Note: the PDK is modified. The flow below ran on ASAP7 with modified .lib files, in which the cells' delays, pin capacitances and power were randomly rescaled. The results are therefore not those of the original ASAP7. The other PDK files (.lef, .gds, wire RC) are unchanged.

**config.mk**
```make
export PLATFORM = asap7
export DESIGN_NAME = score_fill_controller
export DESIGN_NICKNAME = d
export VERILOG_FILES = /design/src/rtl/score_fill_controller_pkg.sv /design/src/rtl/score_fill_controller_iter.sv /design/src/rtl/score_fill_controller.sv
export SDC_FILE = /design/constraint.sdc
export NUM_CORES = 1
export LEC_CHECK = 0
export ABC_CLOCK_PERIOD_IN_PS = 396
export BUFFER_PORTS_ARGS = -buffer_cell BUFx2_ASAP7_75t_R
export CORE_MARGIN = 2
export CORE_UTILIZATION = 54
export CORNER = WC
export DETAILED_ROUTE_END_ITERATION = 12
export GPL_ROUTABILITY_DRIVEN = 1
export PLACE_DENSITY_LB_ADDON = 0.2
export SYNTH_ARGS = -nofsm -noshare
export SYNTH_HDL_FRONTEND = slang
export SYNTH_SLANG_ARGS = --single-unit
export WC_NLDM_LIB_FILES = /design/modified/asap7sc7p5t_AO_RVT_SS_nldm_211120.lib /design/modified/asap7sc7p5t_INVBUF_RVT_SS_nldm_220122.lib /design/modified/asap7sc7p5t_OA_RVT_SS_nldm_211120.lib /design/modified/asap7sc7p5t_SIMPLE_RVT_SS_nldm_211120.lib /design/modified/asap7sc7p5t_SEQ_RVT_SS_nldm_220123.lib
```
**constraint.sdc**
```tcl
# times in ps, capacitances in fF
create_clock -name clk -period 396 [get_ports clk]
set_input_delay 59.4 -clock clk [delete_from_list [all_inputs] [get_ports clk]]
set_output_delay 59.4 -clock clk [all_outputs]
set_load 2 [all_outputs]
```
**src/rtl/score_fill_controller_pkg.sv**
```systemverilog
`default_nettype none
// ============================================================================
// Module      : score_fill_controller_pkg
// Description : Shared Needleman-Wunsch definitions: controller state
//               encodings, default gap penalty, score width, clamp limits
//               and the saturating score helper.
// Revision    : 1.0 - initial release
// ============================================================================
package score_fill_controller_pkg;

    // 3-bit state encodings, shared with the traceback controller
    localparam logic [2:0] c_st_idle     = 3'd0;
    localparam logic [2:0] c_st_init     = 3'd1;
    localparam logic [2:0] c_st_read     = 3'd2;
    localparam logic [2:0] c_st_wait_max = 3'd3;
    localparam logic [2:0] c_st_write    = 3'd4;
    localparam logic [2:0] c_st_next     = 3'd5;
    localparam logic [2:0] c_st_done     = 3'd6;

    localparam int c_gap_default = -2;
    localparam int c_score_w     = 9;
    localparam int c_score_min   = -256;
    localparam int c_score_max   = 255;

    typedef enum logic [2:0] {
        S_IDLE     = c_st_idle,
        S_INIT     = c_st_init,
        S_READ     = c_st_read,
        S_WAIT_MAX = c_st_wait_max,
        S_WRITE    = c_st_write,
        S_NEXT     = c_st_next,
        S_DONE     = c_st_done
    } fill_state_t;

    // Saturate a wide signed value into the 9-bit score range
    function automatic logic signed [c_score_w-1:0] clamp_score(input int value);
        if (value < c_score_min) begin
            return c_score_w'(c_score_min);
        end else if (value > c_score_max) begin
            return c_score_w'(c_score_max);
        end else begin
            return c_score_w'(value);
        end
    endfunction

endpackage
`default_nettype wire

```
**src/rtl/score_fill_controller_iter.sv**
```systemverilog
`default_nettype none
// ============================================================================
// Module      : score_cell_iter
// Description : Row-major cell walker for the score matrix. Holds (i,j),
//               wraps j back to 1 at the end of a row while advancing i,
//               pulses change_index alongside the new row index and flags
//               the final cell (N,N).
// Revision    : 1.0 - initial release
// ============================================================================
module score_cell_iter #(
    parameter int N       = 128,
    parameter int BitAddr = $clog2(N + 1)
) (
    input  logic             clk,
    input  logic             rst,
    input  logic             clear,
    input  logic             load_first,
    input  logic             step,
    output logic [BitAddr:0] i,
    output logic [BitAddr:0] j,
    output logic             last,
    output logic             change_index
);

    localparam int               c_w   = BitAddr + 1;
    localparam logic [BitAddr:0] c_n   = c_w'(N);
    localparam logic [BitAddr:0] c_one = c_w'(1);

    logic [BitAddr:0] r_i;
    logic [BitAddr:0] r_j;
    logic             r_change_index;

    // Coordinate registers: clear, jump to (1,1), or advance row-major
    always_ff @(posedge clk) begin
        if (!rst) begin
            r_i            <= '0;
            r_j            <= '0;
            r_change_index <= 1'b0;
        end else begin
            r_change_index <= 1'b0;
            if (clear) begin
                r_i <= '0;
                r_j <= '0;
            end else if (load_first) begin
                r_i <= c_one;
                r_j <= c_one;
            end else if (step) begin
                if (r_j < c_n) begin
                    r_j <= r_j + c_one;
                end else if (r_i < c_n) begin
                    r_j            <= c_one;
                    r_i            <= r_i + c_one;
                    r_change_index <= 1'b1;
                end
            end
        end
    end

    assign i            = r_i;
    assign j            = r_j;
    assign change_index = r_change_index;
    assign last         = (r_i == c_n) && (r_j == c_n);

endmodule
`default_nettype wire

```
**src/rtl/score_fill_controller.sv**
```systemverilog
`default_nettype none
// ============================================================================
// Module      : score_fill_controller
// Description : Score-matrix fill sequencer. Writes the gap-penalty border
//               (row 0 / column 0), then walks cells (1,1)..(N,N) with a
//               read / wait-for-max / write-back handshake per cell.
//               All outputs are registered (Moore).
// Revision    : 1.0 - initial release
// ============================================================================
module score_fill_controller
    import score_fill_controller_pkg::*;
#(
    parameter int N       = 128,
    parameter int BitAddr = $clog2(N + 1),
    parameter int GAP     = c_gap_default
) (
    input  logic                        clk,
    input  logic                        rst,
    input  logic                        start,
    input  logic                        abort,
    input  logic                        hit,
    input  logic                        signal,
    input  logic                        max_valid,
    output logic                        en_init,
    output logic [BitAddr:0]            addr_init,
    output logic signed [c_score_w-1:0] data_init,
    output logic                        en_read,
    output logic                        change_index,
    output logic                        en_ins,
    output logic                        we,
    output logic [BitAddr:0]            i,
    output logic [BitAddr:0]            j,
    output logic                        busy,
    output logic                        done
);

    localparam int               c_w   = BitAddr + 1;
    localparam logic [BitAddr:0] c_n   = c_w'(N);
    localparam logic [BitAddr:0] c_one = c_w'(1);

    fill_state_t                 r_state;
    logic [BitAddr:0]            r_k;
    logic signed [c_score_w-1:0] r_data_init;
    logic                        r_en_init;
    logic                        r_en_read;
    logic                        r_en_ins;
    logic                        r_we;
    logic                        r_busy;
    logic                        r_done;

    logic                        w_clear;
    logic                        w_load_first;
    logic                        w_step;
    logic                        w_last;
    logic [BitAddr:0]            w_k_next;
    logic signed [c_score_w-1:0] w_data_next;

    // Iterator control decoded from the current state and this cycle's inputs
    always_comb begin
        w_clear      = 1'b0;
        w_load_first = 1'b0;
        w_step       = 1'b0;
        if (r_state != S_IDLE) begin
            w_clear = abort;
        end else begin
            w_clear = start && !abort;
        end
        if (!abort) begin
            w_load_first = (r_state == S_INIT) && hit && (r_k == c_n);
            w_step       = (r_state == S_NEXT) && !w_last;
        end
    end

    // Border value for the next init index, saturated so a long row cannot wrap
    assign w_k_next    = r_k + c_one;
    assign w_data_next = clamp_score(int'(w_k_next) * GAP);

    score_cell_iter #(
        .N       (N),
        .BitAddr (BitAddr)
    ) u_iter (
        .clk          (clk),
        .rst          (rst),
        .clear        (w_clear),
        .load_first   (w_load_first),
        .step         (w_step),
        .i            (i),
        .j            (j),
        .last         (w_last),
        .change_index (change_index)
    );

    // Main sequencer; abort from any active state wins over normal progress
    always_ff @(posedge clk) begin
        if (!rst) begin
            r_state     <= S_IDLE;
            r_k         <= '0;
            r_data_init <= '0;
            r_en_init   <= 1'b0;
            r_en_read   <= 1'b0;
            r_en_ins    <= 1'b0;
            r_we        <= 1'b0;
            r_busy      <= 1'b0;
            r_done      <= 1'b0;
        end else if ((r_state != S_IDLE) && abort) begin
            r_state     <= S_IDLE;
            r_k         <= '0;
            r_data_init <= '0;
            r_en_init   <= 1'b0;
            r_en_read   <= 1'b0;
            r_en_ins    <= 1'b0;
            r_we        <= 1'b0;
            r_busy      <= 1'b0;
            r_done      <= 1'b0;
        end else begin
            case (r_state)
                S_IDLE: begin
                    r_done <= 1'b0;
                    r_busy <= 1'b0;
                    if (start && !abort) begin
                        r_state     <= S_INIT;
                        r_k         <= '0;
                        r_data_init <= '0;
                        r_en_init   <= 1'b1;
                        r_we        <= 1'b1;
                        r_busy      <= 1'b1;
                    end
                end
                S_INIT: begin
                    // each index is held through one row write and one column write
                    if (hit) begin
                        if (r_k == c_n) begin
                            r_state   <= S_READ;
                            r_en_init <= 1'b0;
                            r_we      <= 1'b0;
                            r_en_read <= 1'b1;
                        end else begin
                            r_k         <= w_k_next;
                            r_data_init <= w_data_next;
                        end
                    end
                end
                S_READ: begin
                    if (signal) begin
                        r_state   <= S_WAIT_MAX;
                        r_en_read <= 1'b0;
                    end
                end
                S_WAIT_MAX: begin
                    if (max_valid) begin
                        r_state  <= S_WRITE;
                        r_en_ins <= 1'b1;
                        r_we     <= 1'b1;
                    end
                end
                S_WRITE: begin
                    r_state  <= S_NEXT;
                    r_en_ins <= 1'b0;
                    r_we     <= 1'b0;
                end
                S_NEXT: begin
                    if (w_last) begin
                        r_state <= S_DONE;
                        r_done  <= 1'b1;
                    end else begin
                        r_state   <= S_READ;
                        r_en_read <= 1'b1;
                    end
                end
                S_DONE: begin
                    r_state <= S_IDLE;
                    r_done  <= 1'b0;
                    r_busy  <= 1'b0;
                end
                default: begin
                    r_state   <= S_IDLE;
                    r_en_init <= 1'b0;
                    r_en_read <= 1'b0;
                    r_en_ins  <= 1'b0;
                    r_we      <= 1'b0;
                    r_busy    <= 1'b0;
                    r_done    <= 1'b0;
                end
            endcase
        end
    end

    assign en_init   = r_en_init;
    assign addr_init = r_k;
    assign data_init = r_data_init;
    assign en_read   = r_en_read;
    assign en_ins    = r_en_ins;
    assign we        = r_we;
    assign busy      = r_busy;
    assign done      = r_done;

endmodule
`default_nettype wire

```
**asap7_excerpts/config.mk**
```make
# From asap7/config.mk (excerpt)
# A value set with ?= is a default, which the design's own settings replace.
export DONT_USE_CELLS          = *x1p*_ASAP7* *xp*_ASAP7*
export DONT_USE_CELLS          += SDF* ICG*
export PLACE_DENSITY ?= 0.60
export MIN_ROUTING_LAYER       ?= M2
export MIN_CLK_ROUTING_LAYER   ?= M4
export MAX_ROUTING_LAYER       ?= M7
```
**asap7_excerpts/tech.lef**
```lef
# From asap7/lef/asap7_tech_1x_201209.lef (excerpt)
LAYER M2
  TYPE ROUTING ;
  DIRECTION HORIZONTAL ;
  WIDTH 0.018 ;
  PITCH 0.045 0.036 ;
END M2
LAYER M3
  TYPE ROUTING ;
  DIRECTION VERTICAL ;
  PITCH 0.036 ;
  WIDTH 0.018 ;
END M3
LAYER M4
  TYPE ROUTING ;
  DIRECTION HORIZONTAL ;
  PITCH 0.048 ;
  WIDTH 0.024 ;
END M4
LAYER M5
  TYPE ROUTING ;
  DIRECTION VERTICAL ;
  PITCH 0.048 ;
  WIDTH 0.024 ;
END M5
LAYER M6
  TYPE ROUTING ;
  DIRECTION HORIZONTAL ;
  PITCH 0.064 ;
  WIDTH 0.032 ;
END M6
LAYER M7
  TYPE ROUTING ;
  DIRECTION VERTICAL ;
  PITCH 0.064 ;
  WIDTH 0.032 ;
  TYPE ROUTING ;
  DIRECTION VERTICAL ;
END M7
# From asap7/lef/asap7sc7p5t_28_R_1x_220121a.lef (excerpt)
SITE asap7sc7p5t
  CLASS CORE ;
  SIZE 0.054 BY 0.270 ;
END asap7sc7p5t
```
**asap7_excerpts/setRC.tcl**
```tcl
# From asap7/setRC.tcl (excerpt)
# Resistance in kohm and capacitance in fF, per um of wire. Final timing uses extracted values instead.
set_layer_rc -layer M2 -resistance 4.62311E-02 -capacitance 1.84542E-01
set_layer_rc -layer M3 -resistance 3.63251E-02 -capacitance 1.53955E-01
set_layer_rc -layer M4 -resistance 2.03083E-02 -capacitance 1.89434E-01
set_layer_rc -layer M5 -resistance 1.93005E-02 -capacitance 1.71593E-01
set_layer_rc -layer M6 -resistance 1.18619E-02 -capacitance 1.76146E-01
set_layer_rc -layer M7 -resistance 1.25311E-02 -capacitance 1.47030E-01
set_wire_rc -signal -resistance 3.23151E-02 -capacitance 1.73323E-01
set_wire_rc -clock -resistance 5.13971E-02 -capacitance 1.44549E-01
```
**asap7_excerpts/modified/cells.lib**
```liberty
/* modified .lib (not the original values) */
/* An excerpt, not the whole library; the values are the modified ones that the flow read. It holds,
   for a selection of cell families, the type with the most total area after synthesis of run 1. It
   also covers part of the worst setup path after layout of run 1. Some of that path's arcs have
   their delay table, with only the index points near the path's slews and loads. The other tables
   are samples, cut to their first index points. Units and nominal conditions, the same in each
   file, are given once. Other cells, attributes and tables are omitted. */
/* /design/modified/asap7sc7p5t_AO_RVT_SS_nldm_211120.lib (modified) */
library (asap7sc7p5t_AO_RVT_SS_nldm_211120) {
  delay_model : table_lookup;
  capacitive_load_unit (1,ff);
  leakage_power_unit : "1pW";
  time_unit : "1ps";
  voltage_unit : "1V";
  nom_voltage : 0.63;
  lu_table_template (delay_template_7x7_x1) {
    variable_1 : input_net_transition;
    variable_2 : total_output_net_capacitance;
  }
  cell (AOI21x1_ASAP7_75t_R) {
    area : 0.11664;
    leakage_power () {
      value : 904.385;
    }
    pin (Y) {
      direction : output;
      function : "(!A1 * !B) + (!A2 * !B)";
      timing () {
        related_pin : "A1";
        timing_sense : negative_unate;
        timing_type : combinational;
        cell_rise (delay_template_7x7_x1) {
          index_1 ("5, 10, 20");
          index_2 ("0.36, 0.72");
          values ( \
            "9.15382, 11.0221", \
            "10.0574, 11.9392", \
            "11.7674, 13.7411" \
          );
        }
      }
    }
    pin (A1) {
      direction : input;
      capacitance : 1.08092;
      rise_capacitance : 1.07185;
      fall_capacitance : 1.08092;
    }
    pin (A2) {
      direction : input;
      capacitance : 0.92962;
      rise_capacitance : 0.92962;
      fall_capacitance : 0.927258;
    }
    pin (B) {
      direction : input;
      capacitance : 1.11967;
      rise_capacitance : 1.11967;
      fall_capacitance : 1.11745;
    }
  }
}
/* /design/modified/asap7sc7p5t_INVBUF_RVT_SS_nldm_220122.lib (modified) */
library (asap7sc7p5t_INVBUF_RVT_SS_nldm_211120) {
  lu_table_template (delay_template_7x7_x1) {
    variable_1 : input_net_transition;
    variable_2 : total_output_net_capacitance;
  }
  power_lut_template (power_template_7x7_x1) {
    variable_1 : input_transition_time;
    variable_2 : total_output_net_capacitance;
  }
  cell (BUFx2_ASAP7_75t_R) {
    area : 0.0729;
    leakage_power () {
      value : 1508.72;
    }
    pin (Y) {
      direction : output;
      function : "A";
      timing () {
        related_pin : "A";
        timing_sense : positive_unate;
        timing_type : combinational;
        cell_rise (delay_template_7x7_x1) {
          index_1 ("5, 10");
          index_2 ("1.44, 2.88, 5.76");
          values ( \
            "27.8241, 33.8635, 44.8766", \
            "29.9868, 36.0532, 46.953" \
          );
        }
      }
    }
    pin (A) {
      direction : input;
      capacitance : 0.44572;
      rise_capacitance : 0.44572;
      fall_capacitance : 0.44561;
    }
  }
  cell (INVx1_ASAP7_75t_R) {
    area : 0.04374;
    leakage_power () {
      value : 480.867;
    }
    pin (Y) {
      direction : output;
      function : "!A";
      timing () {
        related_pin : "A";
        timing_sense : negative_unate;
        timing_type : combinational;
        cell_rise (delay_template_7x7_x1) {
          index_1 ("5, 10");
          index_2 ("0.72, 1.44, 2.88");
          values ( \
            "6.85586, 10.0901, 16.4763", \
            "8.0768, 11.3333, 17.7269" \
          );
        }
      }
      internal_power () {
        related_pin : "A";
        rise_power (power_template_7x7_x1) {
          index_1 ("5, 10, 20");
          index_2 ("0.72, 1.44");
          values ( \
            "0.108343, 0.110015", \
            "0.105245, 0.107629", \
            "0.101697, 0.103345" \
          );
        }
      }
    }
    pin (A) {
      direction : input;
      capacitance : 0.497739;
      rise_capacitance : 0.497739;
      fall_capacitance : 0.497176;
    }
  }
}
/* /design/modified/asap7sc7p5t_OA_RVT_SS_nldm_211120.lib (modified) */
library (asap7sc7p5t_OA_RVT_SS_nldm_211120) {
  lu_table_template (delay_template_7x7_x1) {
    variable_1 : input_net_transition;
    variable_2 : total_output_net_capacitance;
  }
  power_lut_template (power_template_7x7_x1) {
    variable_1 : input_transition_time;
    variable_2 : total_output_net_capacitance;
  }
  cell (OA21x2_ASAP7_75t_R) {
    area : 0.10206;
    leakage_power () {
      value : 1771.93;
    }
    pin (Y) {
      direction : output;
      function : "(A1 * B) + (A2 * B)";
      timing () {
        related_pin : "A1";
        timing_sense : positive_unate;
        timing_type : combinational;
        cell_rise (delay_template_7x7_x1) {
          index_1 ("20, 40, 80");
          index_2 ("5.76, 11.52, 23.04");
          values ( \
            "48.5462, 66.5539, 101.831", \
            "54.6676, 72.676, 107.968", \
            "64.7991, 82.8626, 118.174" \
          );
        }
      }
      timing () {
        related_pin : "A2";
        timing_sense : positive_unate;
        timing_type : combinational;
        cell_rise (delay_template_7x7_x1) {
          index_1 ("5, 10, 20");
          index_2 ("1.44, 2.88");
          values ( \
            "28.1056, 33.5912", \
            "29.5809, 35.0955", \
            "32.7032, 38.1617" \
          );
        }
      }
      internal_power () {
        related_pin : "B";
        when : "(!A1 * A2)";
        rise_power (power_template_7x7_x1) {
          index_1 ("5, 10");
          index_2 ("1.44, 2.88, 5.76");
          values ( \
            "0.117006, 0.122146, 0.126935", \
            "0.115369, 0.120328, 0.125199" \
          );
        }
      }
    }
    pin (A1) {
      direction : input;
      capacitance : 0.492485;
      rise_capacitance : 0.487998;
      fall_capacitance : 0.492485;
    }
    pin (A2) {
      direction : input;
      capacitance : 0.521207;
      rise_capacitance : 0.521207;
      fall_capacitance : 0.520459;
    }
    pin (B) {
      direction : input;
      capacitance : 0.510344;
      rise_capacitance : 0.510344;
      fall_capacitance : 0.504525;
    }
  }
}
/* /design/modified/asap7sc7p5t_SIMPLE_RVT_SS_nldm_211120.lib (modified) */
library (asap7sc7p5t_SIMPLE_RVT_SS_nldm_211120) {
  lu_table_template (delay_template_7x7_x1) {
    variable_1 : input_net_transition;
    variable_2 : total_output_net_capacitance;
  }
  cell (AND2x2_ASAP7_75t_R) {
    area : 0.08748;
    leakage_power () {
      value : 1851.94;
    }
    pin (Y) {
      direction : output;
      function : "(A * B)";
    }
    pin (A) {
      direction : input;
      capacitance : 0.429596;
      rise_capacitance : 0.429596;
      fall_capacitance : 0.419668;
    }
    pin (B) {
      direction : input;
      capacitance : 0.470772;
      rise_capacitance : 0.470292;
      fall_capacitance : 0.470772;
    }
  }
  cell (AND3x1_ASAP7_75t_R) {
    area : 0.08748;
    pin (Y) {
      direction : output;
      function : "(A * B * C)";
      timing () {
        related_pin : "B";
        timing_sense : positive_unate;
        timing_type : combinational;
        cell_rise (delay_template_7x7_x1) {
          index_1 ("40, 80, 160");
          index_2 ("0.72, 1.44");
          values ( \
            "34.0842, 38.8168", \
            "40.2758, 45.2083", \
            "49.5119, 54.6221" \
          );
        }
      }
    }
    pin (A) {
      direction : input;
      capacitance : 0.526721;
      rise_capacitance : 0.525164;
      fall_capacitance : 0.526721;
    }
    pin (B) {
      direction : input;
      capacitance : 0.490688;
      rise_capacitance : 0.490688;
      fall_capacitance : 0.481905;
    }
    pin (C) {
      direction : input;
      capacitance : 0.489929;
      rise_capacitance : 0.489929;
      fall_capacitance : 0.479449;
    }
  }
  cell (AND4x1_ASAP7_75t_R) {
    area : 0.10206;
    pin (Y) {
      direction : output;
      function : "(A * B * C * D)";
      timing () {
        related_pin : "B";
        timing_sense : positive_unate;
        timing_type : combinational;
        cell_rise (delay_template_7x7_x1) {
          index_1 ("40, 80");
          index_2 ("0.72, 1.44");
          values ( \
            "39.977, 45.1954", \
            "46.6276, 52.0459" \
          );
        }
      }
      timing () {
        related_pin : "D";
        timing_sense : positive_unate;
        timing_type : combinational;
        cell_rise (delay_template_7x7_x1) {
          index_1 ("20, 40");
          index_2 ("5.76, 11.52");
          values ( \
            "67.6342, 97.8529", \
            "70.3056, 100.519" \
          );
        }
      }
    }
    pin (A) {
      direction : input;
      capacitance : 0.530939;
      rise_capacitance : 0.530307;
      fall_capacitance : 0.530939;
    }
    pin (B) {
      direction : input;
      capacitance : 0.490503;
      rise_capacitance : 0.490503;
      fall_capacitance : 0.482047;
    }
    pin (C) {
      direction : input;
      capacitance : 0.487017;
      rise_capacitance : 0.487017;
      fall_capacitance : 0.477089;
    }
    pin (D) {
      direction : input;
      capacitance : 0.505422;
      rise_capacitance : 0.505422;
      fall_capacitance : 0.49421;
    }
  }
  cell (NAND2x1_ASAP7_75t_R) {
    area : 0.08748;
    leakage_power () {
      value : 846.517;
    }
    pin (Y) {
      direction : output;
      function : "(!A) + (!B)";
      timing () {
        related_pin : "A";
        timing_sense : negative_unate;
        timing_type : combinational;
        cell_rise (delay_template_7x7_x1) {
          index_1 ("5, 10");
          index_2 ("0.72, 1.44");
          values ( \
            "9.66157, 12.7251", \
            "10.7228, 13.8127" \
          );
        }
      }
    }
    pin (A) {
      direction : input;
      capacitance : 0.82316;
      rise_capacitance : 0.82316;
      fall_capacitance : 0.794254;
    }
    pin (B) {
      direction : input;
      capacitance : 0.822755;
      rise_capacitance : 0.822673;
      fall_capacitance : 0.822755;
    }
  }
  cell (NOR2x1_ASAP7_75t_R) {
    area : 0.08748;
    leakage_power () {
      value : 1095.55;
    }
    pin (Y) {
      direction : output;
      function : "(!A * !B)";
      timing () {
        related_pin : "A";
        timing_sense : negative_unate;
        timing_type : combinational;
        cell_rise (delay_template_7x7_x1) {
          index_1 ("5, 10");
          index_2 ("0.72, 1.44, 2.88");
          values ( \
            "8.92461, 11.9007, 17.7878", \
            "9.96915, 12.9673, 18.8787" \
          );
        }
      }
    }
    pin (A) {
      direction : input;
      capacitance : 0.761566;
      rise_capacitance : 0.739605;
      fall_capacitance : 0.761566;
    }
    pin (B) {
      direction : input;
      capacitance : 0.77408;
      rise_capacitance : 0.77408;
      fall_capacitance : 0.772684;
    }
  }
  cell (OR3x1_ASAP7_75t_R) {
    area : 0.08748;
    leakage_power () {
      value : 841.218;
    }
    pin (Y) {
      direction : output;
      function : "(A) + (B) + (C)";
      timing () {
        related_pin : "A";
        timing_sense : positive_unate;
        timing_type : combinational;
        cell_rise (delay_template_7x7_x1) {
          index_1 ("5, 10, 20");
          index_2 ("0.72, 1.44, 2.88");
          values ( \
            "16.1707, 20.2673, 28.1172", \
            "17.6366, 21.7534, 29.6403", \
            "20.5602, 24.6551, 32.4524" \
          );
        }
      }
    }
    pin (A) {
      direction : input;
      capacitance : 0.505245;
      rise_capacitance : 0.505245;
      fall_capacitance : 0.504564;
    }
    pin (B) {
      direction : input;
      capacitance : 0.470031;
      rise_capacitance : 0.463964;
      fall_capacitance : 0.470031;
    }
    pin (C) {
      direction : input;
      capacitance : 0.47051;
      rise_capacitance : 0.462291;
      fall_capacitance : 0.47051;
    }
  }
  cell (TIELOx1_ASAP7_75t_R) {
    area : 0.04374;
    leakage_power () {
      value : 1.34068;
    }
    pin (L) {
      direction : output;
      function : "0";
    }
  }
  cell (XNOR2x2_ASAP7_75t_R) {
    area : 0.16038;
    leakage_power () {
      value : 2525.57;
    }
    pin (Y) {
      direction : output;
      function : "(A * B) + (!A * !B)";
      timing () {
        related_pin : "A";
        timing_sense : positive_unate;
        timing_type : combinational;
        when : "B";
        cell_rise (delay_template_7x7_x1) {
          index_1 ("5, 10");
          index_2 ("1.44, 2.88, 5.76");
          values ( \
            "28.0365, 33.2107, 42.1507", \
            "29.2001, 34.376, 43.317" \
          );
        }
      }
    }
    pin (A) {
      direction : input;
      capacitance : 0.983388;
      rise_capacitance : 0.982501;
      fall_capacitance : 0.983388;
    }
    pin (B) {
      direction : input;
      capacitance : 0.936082;
      rise_capacitance : 0.936082;
      fall_capacitance : 0.843276;
    }
  }
}
/* /design/modified/asap7sc7p5t_SEQ_RVT_SS_nldm_220123.lib (modified) */
library (asap7sc7p5t_SEQ_RVT_SS_nldm_220123) {
  lu_table_template (delay_template_7x7) {
    variable_1 : input_net_transition;
    variable_2 : total_output_net_capacitance;
  }
  power_lut_template (passive_power_template_7x1) {
    variable_1 : input_transition_time;
  }
  cell (DFFHQNx1_ASAP7_75t_R) {
    area : 0.2916;
    leakage_power () {
      value : 1794.5;
    }
    pin (QN) {
      direction : output;
      function : "IQN";
      timing () {
        related_pin : "CLK";
        timing_sense : non_unate;
        timing_type : rising_edge;
        cell_rise (delay_template_7x7) {
          index_1 ("40, 80");
          index_2 ("1.44, 2.88, 5.76");
          values ( \
            "58.6146, 66.8732, 80.8071", \
            "65.4521, 73.7128, 87.648" \
          );
        }
      }
    }
    pin (CLK) {
      direction : input;
      capacitance : 0.393041;
      rise_capacitance : 0.392979;
      fall_capacitance : 0.393041;
      internal_power () {
        when : "(!D * !QN)";
        fall_power (passive_power_template_7x1) {
          index_1 ("5, 10, 20");
          values ( \
            "0.401659, 0.399787, 0.396141" \
          );
        }
      }
    }
    pin (D) {
      direction : input;
      capacitance : 0.461759;
      rise_capacitance : 0.461759;
      fall_capacitance : 0.456418;
    }
    ff (IQN,IQNN) {
      clocked_on : "CLK";
      next_state : "!D";
    }
  }
}
```
The following results are with the modified .lib, not the original.
-- Word-level counts from Yosys, hierarchy flattened
Index checks and enable logic that the tools add are counted.
- logic and storage cells: 128
- memories: 0
- output and inout port bits: 43
- latch bits: 0
- input port bits: 7
- memory bits (read-only): 0
- register bits: 46
- bits in writable memories: 0
- bitwise logic cells: 8
- shift-type cells: 0
- order comparisons: 4
- mux-type cells: 44
- add/subtract/negate cells: 4
- reduce and logical (&&, ||, !) cells: 36
- div/mod/pow operators: 0
- multiply operators: 0
- equal/unequal tests: 18
- operators by type and width (cell ; count):
    9-bit two-way mux ; 9
    9-bit case mux with 2 select lines ; 2
    32-bit by 9-bit greater-than comparator with 1-bit output (second input constant) ; 1
    32-bit by 9-bit less-than comparator with 1-bit output (second input constant) ; 1
    9-bit negator with 31-bit output ; 1
    9-bit by 1-bit adder with 9-bit output (second input constant) ; 3
    9-bit by 8-bit equality test with 1-bit output (second input constant) ; 3
    1-bit two-way mux ; 20
    5-bit OR reduction ; 4
    9-bit by 8-bit less-than comparator with 1-bit output (second input constant) ; 2
    3-bit two-way mux ; 6
    3-bit case mux with 6 select lines ; 1
    5-bit AND reduction ; 3
    2-bit inequality test (second input constant) ; 7
    3-bit equality test (second input constant) ; 3
    1-bit NOT ; 8
    1-bit case mux with 4 select lines ; 2
    2-bit AND reduction ; 4
    4-bit AND reduction ; 2
    2-bit nonzero test ; 4
    4-bit OR reduction ; 2
    3-bit by 2-bit equality test with 1-bit output (second input constant) ; 2
    1-bit logical AND ; 6
    1-bit case mux with 2 select lines ; 3
    9 further kinds ; 15

-- Longest topological paths before layout
Gate-level depths: netlist of run 1.
- depth after elaboration: 8
- gate-level depth with buffers: 8
- gate-level depth less buffers: 5

-- By module
A second synthesis of run 1 with hierarchy kept.
- cells, all modules: 316
- area, all modules: 37.398 µm²
- by module, submodules not included (module ; seq. area each (µm²) ; area an instance (µm²) ; cells each ; times used):
    score_fill_controller ; 7.582 ; 23.707 ; 204 ; 1
    score_cell_iter ; 5.249 ; 13.691 ; 112 ; 1

-- Worst setup path before layout of run 1
Ideal clock, no wire load.
- path kind: register to register
- start point: reg r_k[0] (netlist: addr_init[0])
- end point: reg r_state[0]
- arrival: 310.5 ps
- cell stages (with the launch flop): 9
- data required time: 377.5 ps
- setup time: 18.5 ps
- setup slack: 67.0 ps
- period minus slack after synthesis: 329.0 ps
- buffers on the path: 3
- cell sequence: DFFHQNx1 -> BUFx6f -> AND3x1 -> AND4x1 -> BUFx6f -> OA21x2 -> BUFx6f -> AND4x1 -> OA21x2
- cells in the longest elaborated chain, start to end: 3
- ends and longest elaborated chain (element ; line ; source):
    from (decl) ; score_fill_controller.sv:42 ; logic [BitAddr:0] r_k;
    from (signal assigned) ; score_fill_controller.sv:138 ; r_k <= w_k_next;
    9-bit by 8-bit equality test with 1-bit output ; score_fill_controller.sv:132 ; if (r_k == c_n) begin
    2-bit by 1-bit inequality test with 1-bit output (no line) ; n/a ;
    5-bit AND reduction (no line) ; n/a ;
    to (signal assigned) ; score_fill_controller.sv:133 ; r_state <= S_READ;
    to (signal assigned) ; score_fill_controller.sv:145 ; r_state <= S_WAIT_MAX;
    to (signal assigned) ; score_fill_controller.sv:151 ; r_state <= S_WRITE;
    to (decl) ; score_fill_controller.sv:41 ; fill_state_t r_state;
No other way between the ends.
A chain may end at the register's enable or synchronous reset.

-- Worst setup path after layout of run 1
- start point: reg r_k[0] (netlist: addr_init[0])
- end point: reg r_we (netlist: we)
- cells in the longest elaborated chain, start to end: 3
- ends and longest elaborated chain (element ; line ; source):
    9-bit by 8-bit equality test with 1-bit output ; score_fill_controller.sv:132 ;
    2-bit by 1-bit inequality test with 1-bit output (no line) ; n/a ;
    5-bit AND reduction (no line) ; n/a ;
    to (signal assigned) ; score_fill_controller.sv:125 ; r_we <= 1'b1;
    to (signal assigned) ; score_fill_controller.sv:135 ; r_we <= 1'b0;
    to (signal assigned) ; score_fill_controller.sv:153 ; r_we <= 1'b1;
    to (decl) ; score_fill_controller.sv:47 ; logic r_we;
No other way between the ends.

-- Cells and area after synthesis of run 1, for the excerpt's cell types
- instances and area (library cell ; count ; area of all instances (µm²)):
    DFFHQNx1 ; 44 ; 12.830
    OA21x2 ; 26 ; 2.654
    INVx1 ; 47 ; 2.056
    AND2x2 ; 23 ; 2.012
    AND3x1 ; 18 ; 1.575
    OR3x1 ; 18 ; 1.575
    AOI21x1 ; 11 ; 1.283
    XNOR2x2 ; 6 ; 0.962
    NOR2x1 ; 9 ; 0.787
    BUFx2 ; 10 ; 0.729
    AND4x1 ; 7 ; 0.714
    NAND2x1 ; 8 ; 0.700
    TIELOx1 ; 1 ; 0.044
    types not in the excerpt (18) ; 71 ; 8.121
    total ; 299 ; 36.042

-- Slew, load and delay along the final worst setup path of run 1
With extracted wires. A load is pins plus wire; the timer also models wire resistance, so a delay can differ from the table's value at that load.
- path kind: register to register
- launch clock arrival: 90.3 ps
- arcs (library cell ; timing arc ; edges ; input wire delay (ps) ; input transition (ps) ; output load (fF) ; cell delay (ps) ; output arrival (ps)):
    DFFHQNx1 ; CLK -> QN ; rise -> rise ; 0.0 ; 62.4 ; 5.27 ; 82.1 ; 172.4
    AND3x1 ; B -> Y ; rise -> rise ; 0.5 ; 61.7 ; 1.16 ; 40.4 ; 213.2
    AND4x1 ; D -> Y ; rise -> rise ; 0.1 ; 21.9 ; 5.84 ; 67.9 ; 281.2
    OA21x2 ; A1 -> Y ; rise -> rise ; 1.0 ; 77.9 ; 6.97 ; 67.7 ; 349.9
    AND4x1 ; B -> Y ; rise -> rise ; 1.1 ; 56.7 ; 0.58 ; 41.7 ; 392.7
    OA21x2 ; A2 -> Y ; rise -> rise ; 0.0 ; 17.2 ; 0.63 ; 28.8 ; 421.5
- arrival: 421.6 ps
- data required time: 470.5 ps
- setup slack: 48.9 ps

The following results are with the modified .lib, not the original.
==> run_results.csv, run 1 <==
group,metric,value,unit
global_routing,grt_max_degree,20,
floorplan,dieHeight,12.17,µm
logic_synthesis,yosysUniqueCellTypes,31,
finish,finalNetCount,346,
pwr,power.leakage,408.7,nW
logic_synthesis,synth-seq-cells,44,
sta,finalSetupViolCount,0,
place,port_buffers,47,
sta,max_slew_margin,0.5023,
hold_path,hold_class,"input pin to flip-flop",
run_status,status,"complete, no violations",
setup_path,r2r_slack,49,ps
place,placedCellCount,390,
sta,timing.final.ws_setup,48.89,ps
setup_path,worstSetupStartpointType,"flip-flop",
logic_synthesis,synthTopCellsByArea,"DFFHQNx1, OA21x2, INVx1",
logic_synthesis,synth_top_cell_area_share,0.3560,
place,dp_hpwl,542.4,µm
routing,num_vias,2728,
flow_run,drv_cap,0,
global_routing,grt-ovfl-total,0,
routing,wl,694,µm
sta,min_period,347.1,ps
setup_path,crit_required,470,ps
logic_synthesis,synth_top_area_cell,"DFFHQNx1",
routing,post-route-drc-count,0,
routing,m3_length,332,µm
logic_synthesis,syn_avg_cell_area,0.1205,µm²
cts,cts_tree,"built",
sta,max_slew.worst_pin.slew,159.3,ps
routing,detail_route.iter0.violations,143,
cts,cts_buffers,5,
floorplan,io_pins,50,
cts,clock-sinks,44,
sta,fin_crit_sh,0.8765,
sta,hold_violations,0,
cts,root_buffer,"BUFx2",
finish,stdcell_area,40.50,µm²
pwr,power,0.2271,mW
routing,m4WireLength,65,µm
global_routing,grt_usage,0.05548,
finish,fin_util,0.6386,
setup_path,critPathKind,"flip-flop to flip-flop",
sta,timing.fmax,2881,MHz
routing,ant_nets,0,
logic_synthesis,ys_seq_area_frac,0.3560,
finish,drive_gt1_frac,0.3569,
floorplan,fp.dieW,12.17,µm
routing,wire_per_inst,1.748,µm
floorplan,start_util,0.5683,
place,post_dp_cell_area,39.86,µm²
cts,clk_pin_slew,62,ps
pwr,worst_ir_drop_vdd,1.446,mV
finish,area_delta_synth_final,12.38,%
cts,hold_buffers,0,
setup_path,arrival,422,ps
cts,htree_levels,2,
floorplan,core,63.42,µm²
place,gp_congestion,0.5632,
pwr,power_density,5607,mW/mm²
routing,first_pass_iters,4,
finish,antenna_cells,0,
logic_synthesis,ys.flop_type,"DFFHQNx1",
setup_path,path_max_fanout,9,
sta,grt_setup_unrepaired,"false",
sta,setup_tns,0,ps
cts,cts.repair.resized,0,
cts,postCtsSetupRepairBufs,0,
floorplan,dieArea,148.1,µm²
sta,skew,8.921,ps
place,preCtsSetupSlack,51.15,ps
setup_path,endpoint_kind,"flip-flop",
floorplan,fp-row-count,29,
cts,clk_latency,90,ps
routing,vias_per_cell,6.872,
sta,finalMaxSlewViolations,0,
logic_synthesis,yosys_warnings,1,
logic_synthesis,netlist_instances,299,
global_routing,grt_pass1_wl,1114,µm
routing,wl_m2,271,µm
finish,instances_no_fill,397,
cts,clockBufferDepth,2,
logic_synthesis,syn-cell-area,36.04,µm²
sta,hold_ws,15.63,ps
logic_synthesis,async_flop_share,0,
global_routing,grt_pass1_vias,2362,
-- kinds of logic (layout without fill, tap and decap cells) --
logic type	Yosys count	in the layout	share of synthesized area
AO/OA/AOI/OAI	72	72	0.2241
flip-flops	44	44	0.3560
other	1	2	0.001214
AND/OR/NAND/NOR	109	109	0.2864
XOR/XNOR	6	6	0.02670
buffers and inverters	67	106	0.1056
-- sequential cells by signal, indices dropped and copies added (netlist names) --
register / flops
en_ins: 1
u_iter.i: 9
u_iter.change_index: 1
u_iter.j: 8
en_init: 1
data_init: 8
addr_init: 9
busy: 1
we: 1
r_state: 3
done: 1
en_read: 1
-- cell usage after synthesis, types with 6 or more instances --
cell type	n
AND3x1	18
OR5x1	6
AND5x1	6
OAI21x1	7
XNOR2x2	6
OR4x1	8
NAND2x1	8
BUFx2	10
DFFHQNx1	44
BUFx3	6
AND2x2	23
AOI21x1	11
OA21x2	26
AO32x1	8
AO21x1	11
AND4x1	7
INVx1	47
OR3x1	18
NOR2x1	9
-- worst max-delay path, stage by stage, from the launching register on --
cell and delay (ps):
DFFHQNx1 82, AND3x1 40, AND4x1 68, OA21x2 68, AND4x1 42, OA21x2 29
-- placed cells by master (no fill, tap or decap), drive strengths merged, types with 3 or more instances in the layout --
cell	netlist	layout
OR3	18	18
NAND2	8	8
AND3	18	18
INV	48	48
NOR2	9	9
OAI21	7	7
OA21	26	26
DFFHQN	44	44
OA211	3	3
AO21	11	11
AO32	8	8
XNOR2	6	6
AND5	6	6
OR4	8	8
AND2	23	23
OR2	3	3
BUF	19	58
OR5	6	6
AND4	7	7
AOI21	11	11
-- layer usage --
layer	track usage	part of all wire
M3	0.1102	0.48
M2	0.1235	0.39
M6	0	0
M4	0.02124	0.094
M5	0.01445	0.035
M7	0	0
-- power by group --
part | leakage (nW) | total, mW | switching (mW) | internal [mW]
combinational | 337 | 0.0720 | 0.0418 | 0.0298
clock | 7.92 | 0.0490 | 0.0285 | 0.0205
sequential | 63.5 | 0.106 | 0.00428 | 0.102
total | 409 | 0.227 | 0.0746 | 0.152
-- worst paths after layout --
check                                                from                         to  depth (start not counted)
worst max register to register  addr_init[0]$_SDFFE_PP0P_            we$_SDFFE_PP0P_                          5
worst min-delay path                                  rst  data_init[8]$_SDFFE_PP0P_                          3
worst min register to register   u_iter.i[7]$_SDFFE_PP0P_   u_iter.i[7]$_SDFFE_PP0P_                          1
worst max-delay path            addr_init[0]$_SDFFE_PP0P_            we$_SDFFE_PP0P_                          5
-- final cells by class --
| cell class | count | area (µm²) |
|---|---|---|
| fillers | 383 | 22.92 |
| multi-input cells | 187 | 19.36 |
| flip-flops and latches | 44 | 12.83 |
| repair buffers | 51 | 3.776 |
| inverters | 48 | 2.114 |
| well taps | 58 | 1.691 |
| clock buffers | 7 | 0.6415 |
| tie cells | 2 | 0.08748 |
Note: power is estimated with default switching activity, not from simulation.
==> run 2: changes to the inputs <==
--- a/config.mk
+++ b/config.mk
@@ -7,6 +7,7 @@
 export LEC_CHECK = 0
 export ABC_CLOCK_PERIOD_IN_PS = 396
 export BUFFER_PORTS_ARGS = -buffer_cell BUFx2_ASAP7_75t_R
+export CORE_ASPECT_RATIO = 0.9
 export CORE_MARGIN = 2
 export CORE_UTILIZATION = 54
 export CORNER = WC
The following results are with the modified .lib, not the original.
==> run_results.csv, run 2 (same netlist as run 1, synthesis figures left out) <==
group,metric,value,unit
routing,ant_nets,0,
global_routing,grt_pass1_vias,2506,
setup_path,crit_required,471,ps
place,dp_hpwl,567.2,µm
setup_path,setup.worst_path.end,"we$_SDFFE_PP0P_",
setup_path,path_max_fanout,8,
global_routing,grt_usage,0.05880,
setup_path,cp_slowest_cell,"DFFHQNx1",
cts,clk_latency,92,ps
pwr,power.leakage,412.1,nW
setup_path,r2r_slack,37,ps
sta,setup_tns,0,ps
setup_path,endpoint_kind,"flip-flop",
routing,num_vias,2756,
setup_path,arrival,434,ps
setup_path,reg2reg_depth,5,
global_routing,grt-ovfl-total,0,
cts,cts.repair.resized,0,
routing,m3_length,355,µm
finish,drive_gt1_frac,0.3607,
cts,clk_pin_slew,66,ps
global_routing,grt_pass1_wl,1170,µm
routing,post-route-drc-count,0,
floorplan,io_pins,50,
setup_path,slowest_delay,82,ps
sta,hold_violations,0,
routing,wl,734,µm
sta,min_period,359.0,ps
setup_path,crit_path_frequent_cell,"AND4x1",
setup_path,reg2reg_from,"addr_init[2]$_SDFFE_PP0P_",
flow_run,drv_cap,0,
finish,finalNetCount,347,
routing,wl_m2,288,µm
finish,layout_commonest_cell,"BUFx2",
place,gp_congestion,0.5675,
sta,max_slew_margin,0.4934,
floorplan,dieArea,148.2,µm²
routing,first_pass_iters,2,
setup_path,r2r-end,"we$_SDFFE_PP0P_",
finish,antenna_cells,0,
floorplan,start_util,0.5588,
routing,m4WireLength,65,µm
sta,timing.fmax,2785,MHz
sta,grt_setup_unrepaired,"false",
setup_path,critical-path-top-delay-family,"simple AND/OR/NAND/NOR gates",
setup_path,critPathKind,"flip-flop to flip-flop",
routing,vias_per_cell,6.942,
finish,fin_util,0.6295,
place,port_buffers,47,
setup_path,worstSetupStartpointType,"flip-flop",
pwr,worst_ir_drop_vdd,1.886,mV
pwr,power_density,5672,mW/mm²
routing,detail_route.iter0.violations,102,
cts,cts_buffers,5,
setup_path,worst-path-buf-inv,0,
sta,finalMaxSlewViolations,0,
sta,skew,9.338,ps
cts,postCtsSetupRepairBufs,0,
setup_path,crit_path_start,"addr_init[2]$_SDFFE_PP0P_",
global_routing,grt_max_degree,20,
cts,hold_buffers,0,
sta,fin_crit_sh,0.9067,
cts,cts_tree,"built",
cts,clock-sinks,44,
floorplan,fp-row-count,28,
hold_path,hold_class,"input pin to flip-flop",
cts,clockBufferDepth,2,
floorplan,dieHeight,11.75,µm
setup_path,crit_cells,5,
sta,max_slew.worst_pin.slew,162.1,ps
run_status,status,"complete, no violations",
cts,root_buffer,"BUFx2",
setup_path,path_cells,"AND4x1, AND4x1, OA21x2, AND4x1, OA21x2",
cts,htree_levels,2,
floorplan,fp.dieW,12.61,µm
routing,wire_per_inst,1.849,µm
finish,final_cell_mix,"BUFx2, INVx1, DFFHQNx1",
finish,area_delta_synth_final,12.66,%
floorplan,core,64.50,µm²
sta,finalSetupViolCount,0,
run 2: cell type report:
type,count,area (µm²)
Sequential cell,44,12.83
Clock buffer,7,0.6415
Tap cell,56,1.633
Inverter,48,2.114
Timing Repair Buffer,52,3.864
Multi-Input combinational cell,187,19.36
Clock inverter,1,0.07290
Tie cell,2,0.08748
Fill cell,367,23.90
run 2: metal layers:
layer  global-route usage  vias up  share of wire
M7                      0        -              0
M6                      0        0              0
M5                0.01946        0          0.034
M4                0.01759       35          0.089
M3                 0.1182      170           0.48
M2                 0.1296     1439           0.39
M1                      -     1112              -
run 2: worst register-to-register path: stages (launching register included):
cell	delay, ps
DFFHQNx1	82
AND4x1	46
AND4x1	71
OA21x2	70
AND4x1	44
OA21x2	29
run 2: worst min-delay path by stage:
| stage | from | endpoint | slack, ps | cells past startpoint |
|---|---|---|---|---|
| final | rst | data_init[8]$_SDFFE_PP0P_ | 11 | 3 |
| after global placement | u_iter.i[7]$_SDFFE_PP0P_ | u_iter.i[7]$_SDFFE_PP0P_ | 55 | 1 |
| after floorplan | u_iter.i[7]$_SDFFE_PP0P_ | u_iter.i[7]$_SDFFE_PP0P_ | 53 | 1 |
| after global routing | rst | en_init$_SDFFE_PP0P_ | 6 | 3 |
| after CTS | rst | data_init[8]$_SDFFE_PP0P_ | 9 | 3 |
| after detailed placement | u_iter.i[7]$_SDFFE_PP0P_ | u_iter.i[7]$_SDFFE_PP0P_ | 57 | 1 |
run 2: where the power goes:
group	switching, mW	internal [mW]	leakage, nW
sequential	0.00507	0.102	63.5
combinational	0.0418	0.0299	340
clock	0.0299	0.0216	8.64
total	0.0767	0.153	412
run 2: through the flow:
step | setup WS, ps | hold WS, ps | cells | cell area [µm²] | power [mW]
finish | 36.95 | 11.00 | 397 | 40.61 | 0.2303
global route | 31.80 | 5.607 | 397 | 40.61 | 0.2383
CTS | 41.97 | 9.243 | 397 | 40.61 | 0.2313
detailed placement | 50.64 | 56.66 | 389 | 39.89 | 0.1829
global placement | 53.67 | 55.28 | 389 | 39.89 | 0.1827
floorplan | 66.97 | 53.08 | 300 | 36.09 | 0.1762
==> run 3: changes to the inputs <==
--- a/config.mk
+++ b/config.mk
@@ -11,6 +11,7 @@
 export CORE_MARGIN = 2
 export CORE_UTILIZATION = 54
 export CORNER = WC
+export CTS_BUF_LIST = BUFx4_ASAP7_75t_R BUFx8_ASAP7_75t_R
 export DETAILED_ROUTE_END_ITERATION = 12
 export GPL_ROUTABILITY_DRIVEN = 1
 export PLACE_DENSITY_LB_ADDON = 0.2
The following results are with the modified .lib, not the original.
==> run_results.csv, run 3 (same netlist as run 1, synthesis figures left out) <==
group,metric,value,unit
run_status,status,"complete, no violations",
cts,cts_buffers,5,
sta,max_slew_margin,0.4934,
flow_run,drv_cap,0,
finish,instances_no_fill,397,
pwr,power_density,5702,mW/mm²
place,post_dp_cell_area,39.89,µm²
routing,first_pass_iters,2,
floorplan,start_util,0.5588,
routing,vias_per_cell,6.929,
sta,timing.final.ws_setup,45.33,ps
setup_path,cp_slowest_cell,"DFFHQNx1",
sta,fin_crit_sh,0.8855,
routing,detail_route.iter0.violations,122,
sta,max_slew.worst_pin.slew,162.1,ps
place,placedCellCount,389,
routing,m3_length,352,µm
global_routing,grt-ovfl-total,0,
routing,wl_m2,288,µm
setup_path,slowest_delay,77,ps
setup_path,arrival,428,ps
place,port_buffers,47,
finish,finalNetCount,347,
finish,fin_util,0.6300,
place,gp_congestion,0.5675,
cts,cts.repair.resized,0,
cts,cts_tree,"built",
sta,finalMaxSlewViolations,0,
sta,min_period,350.7,ps
setup_path,endpoint_kind,"flip-flop",
global_routing,grt_max_degree,20,
routing,num_vias,2751,
global_routing,grt_usage,0.05876,
floorplan,io_pins,50,
floorplan,dieArea,148.2,µm²
routing,wl,732,µm
routing,ant_nets,0,
place,preCtsSetupSlack,50.64,ps
sta,hold_ws,14.50,ps
sta,timing.fmax,2852,MHz
cts,postCtsSetupRepairBufs,0,
finish,multi_input_area,19.36,µm²
finish,ff_latch_area,12.83,µm²
setup_path,crit_required,474,ps
hold_path,hold_class,"input pin to flip-flop",
sta,grt_setup_unrepaired,"false",
floorplan,core,64.50,µm²
finish,area_delta_synth_final,12.74,%
setup_path,crit_path_frequent_cell,"AND4x1",
cts,clockBufferDepth,2,
pwr,power,0.2317,mW
sta,finalSetupViolCount,0,
setup_path,path_cells,"AND4x1, AND4x1, OA21x2, AND4x1, OA21x2",
floorplan,dieHeight,11.75,µm
pwr,worst_ir_drop_vdd,1.427,mV
floorplan,fp.dieW,12.61,µm
setup_path,critPathKind,"flip-flop to flip-flop",
pwr,power.leakage,412.6,nW
place,dp_hpwl,567.2,µm
cts,clk_pin_slew,41,ps
cts,clock-sinks,44,
cts,clk_latency,92,ps
sta,hold_violations,0,
routing,wire_per_inst,1.844,µm
finish,stdcell_area,40.63,µm²
setup_path,path_max_fanout,8,
finish,final_cell_mix,"INVx1, BUFx2, DFFHQNx1",
routing,m4WireLength,66,µm
finish,fillerInstances,369,
floorplan,fp-row-count,28,
finish,drive_gt1_frac,0.3607,
routing,post-route-drc-count,0,
cts,htree_levels,2,
finish,antenna_cells,0,
setup_path,worstSetupStartpointType,"flip-flop",
global_routing,grt_pass1_vias,2503,
cts,root_buffer,"BUFx4",
sta,setup_tns,0,ps
sta,skew,5.432,ps
cts,hold_buffers,0,
global_routing,grt_pass1_wl,1170,µm
==> run 3: where the power goes <==
group | internal [mW] | total (mW) | switching [mW]
combinational | 0.0299 | 0.0719 | 0.0417
sequential | 0.102 | 0.107 | 0.00507
clock | 0.0231 | 0.0529 | 0.0298
==> run 3: cell type report <==
| cell class | count | area share |
|---|---|---|
| multi-input cells | 187 | 0.4765 |
| inverters | 48 | 0.05203 |
| clock buffers | 6 | 0.01507 |
| well taps | 56 | 0.04019 |
| flip-flops and latches | 44 | 0.3158 |
| clock inverters | 2 | 0.003229 |
| tie cells | 2 | 0.002153 |
| repair buffers | 52 | 0.09508 |
==> run 3: critical path: cells and delay by family, from the launching register on <==
| family | cells | cell delay (ps) |
|---|---|---|
| simple gates | 3 | 159 |
| compound gates | 2 | 98 |
| flops | 1 | 77 |
==> run 3: final timing paths <==
path         depth (start not counted)                       from  slack, ps                         to
max                                  5  addr_init[2]$_SDFFE_PP0P_         45            we$_SDFFE_PP0P_
min                                  3                        rst         15  data_init[8]$_SDFFE_PP0P_
max reg2reg                          5  addr_init[2]$_SDFFE_PP0P_         45            we$_SDFFE_PP0P_
min reg2reg                          1   u_iter.i[7]$_SDFFE_PP0P_         57   u_iter.i[7]$_SDFFE_PP0P_
==> run 3: routing by layer <==
metal,up-vias,part of all wire,GRT usage
M7,-,0,0
M6,0,0,0
M5,0,0.033,0.01946
M4,33,0.090,0.01759
M3,172,0.48,0.1178
M2,1434,0.39,0.1298
M1,1112,-,-
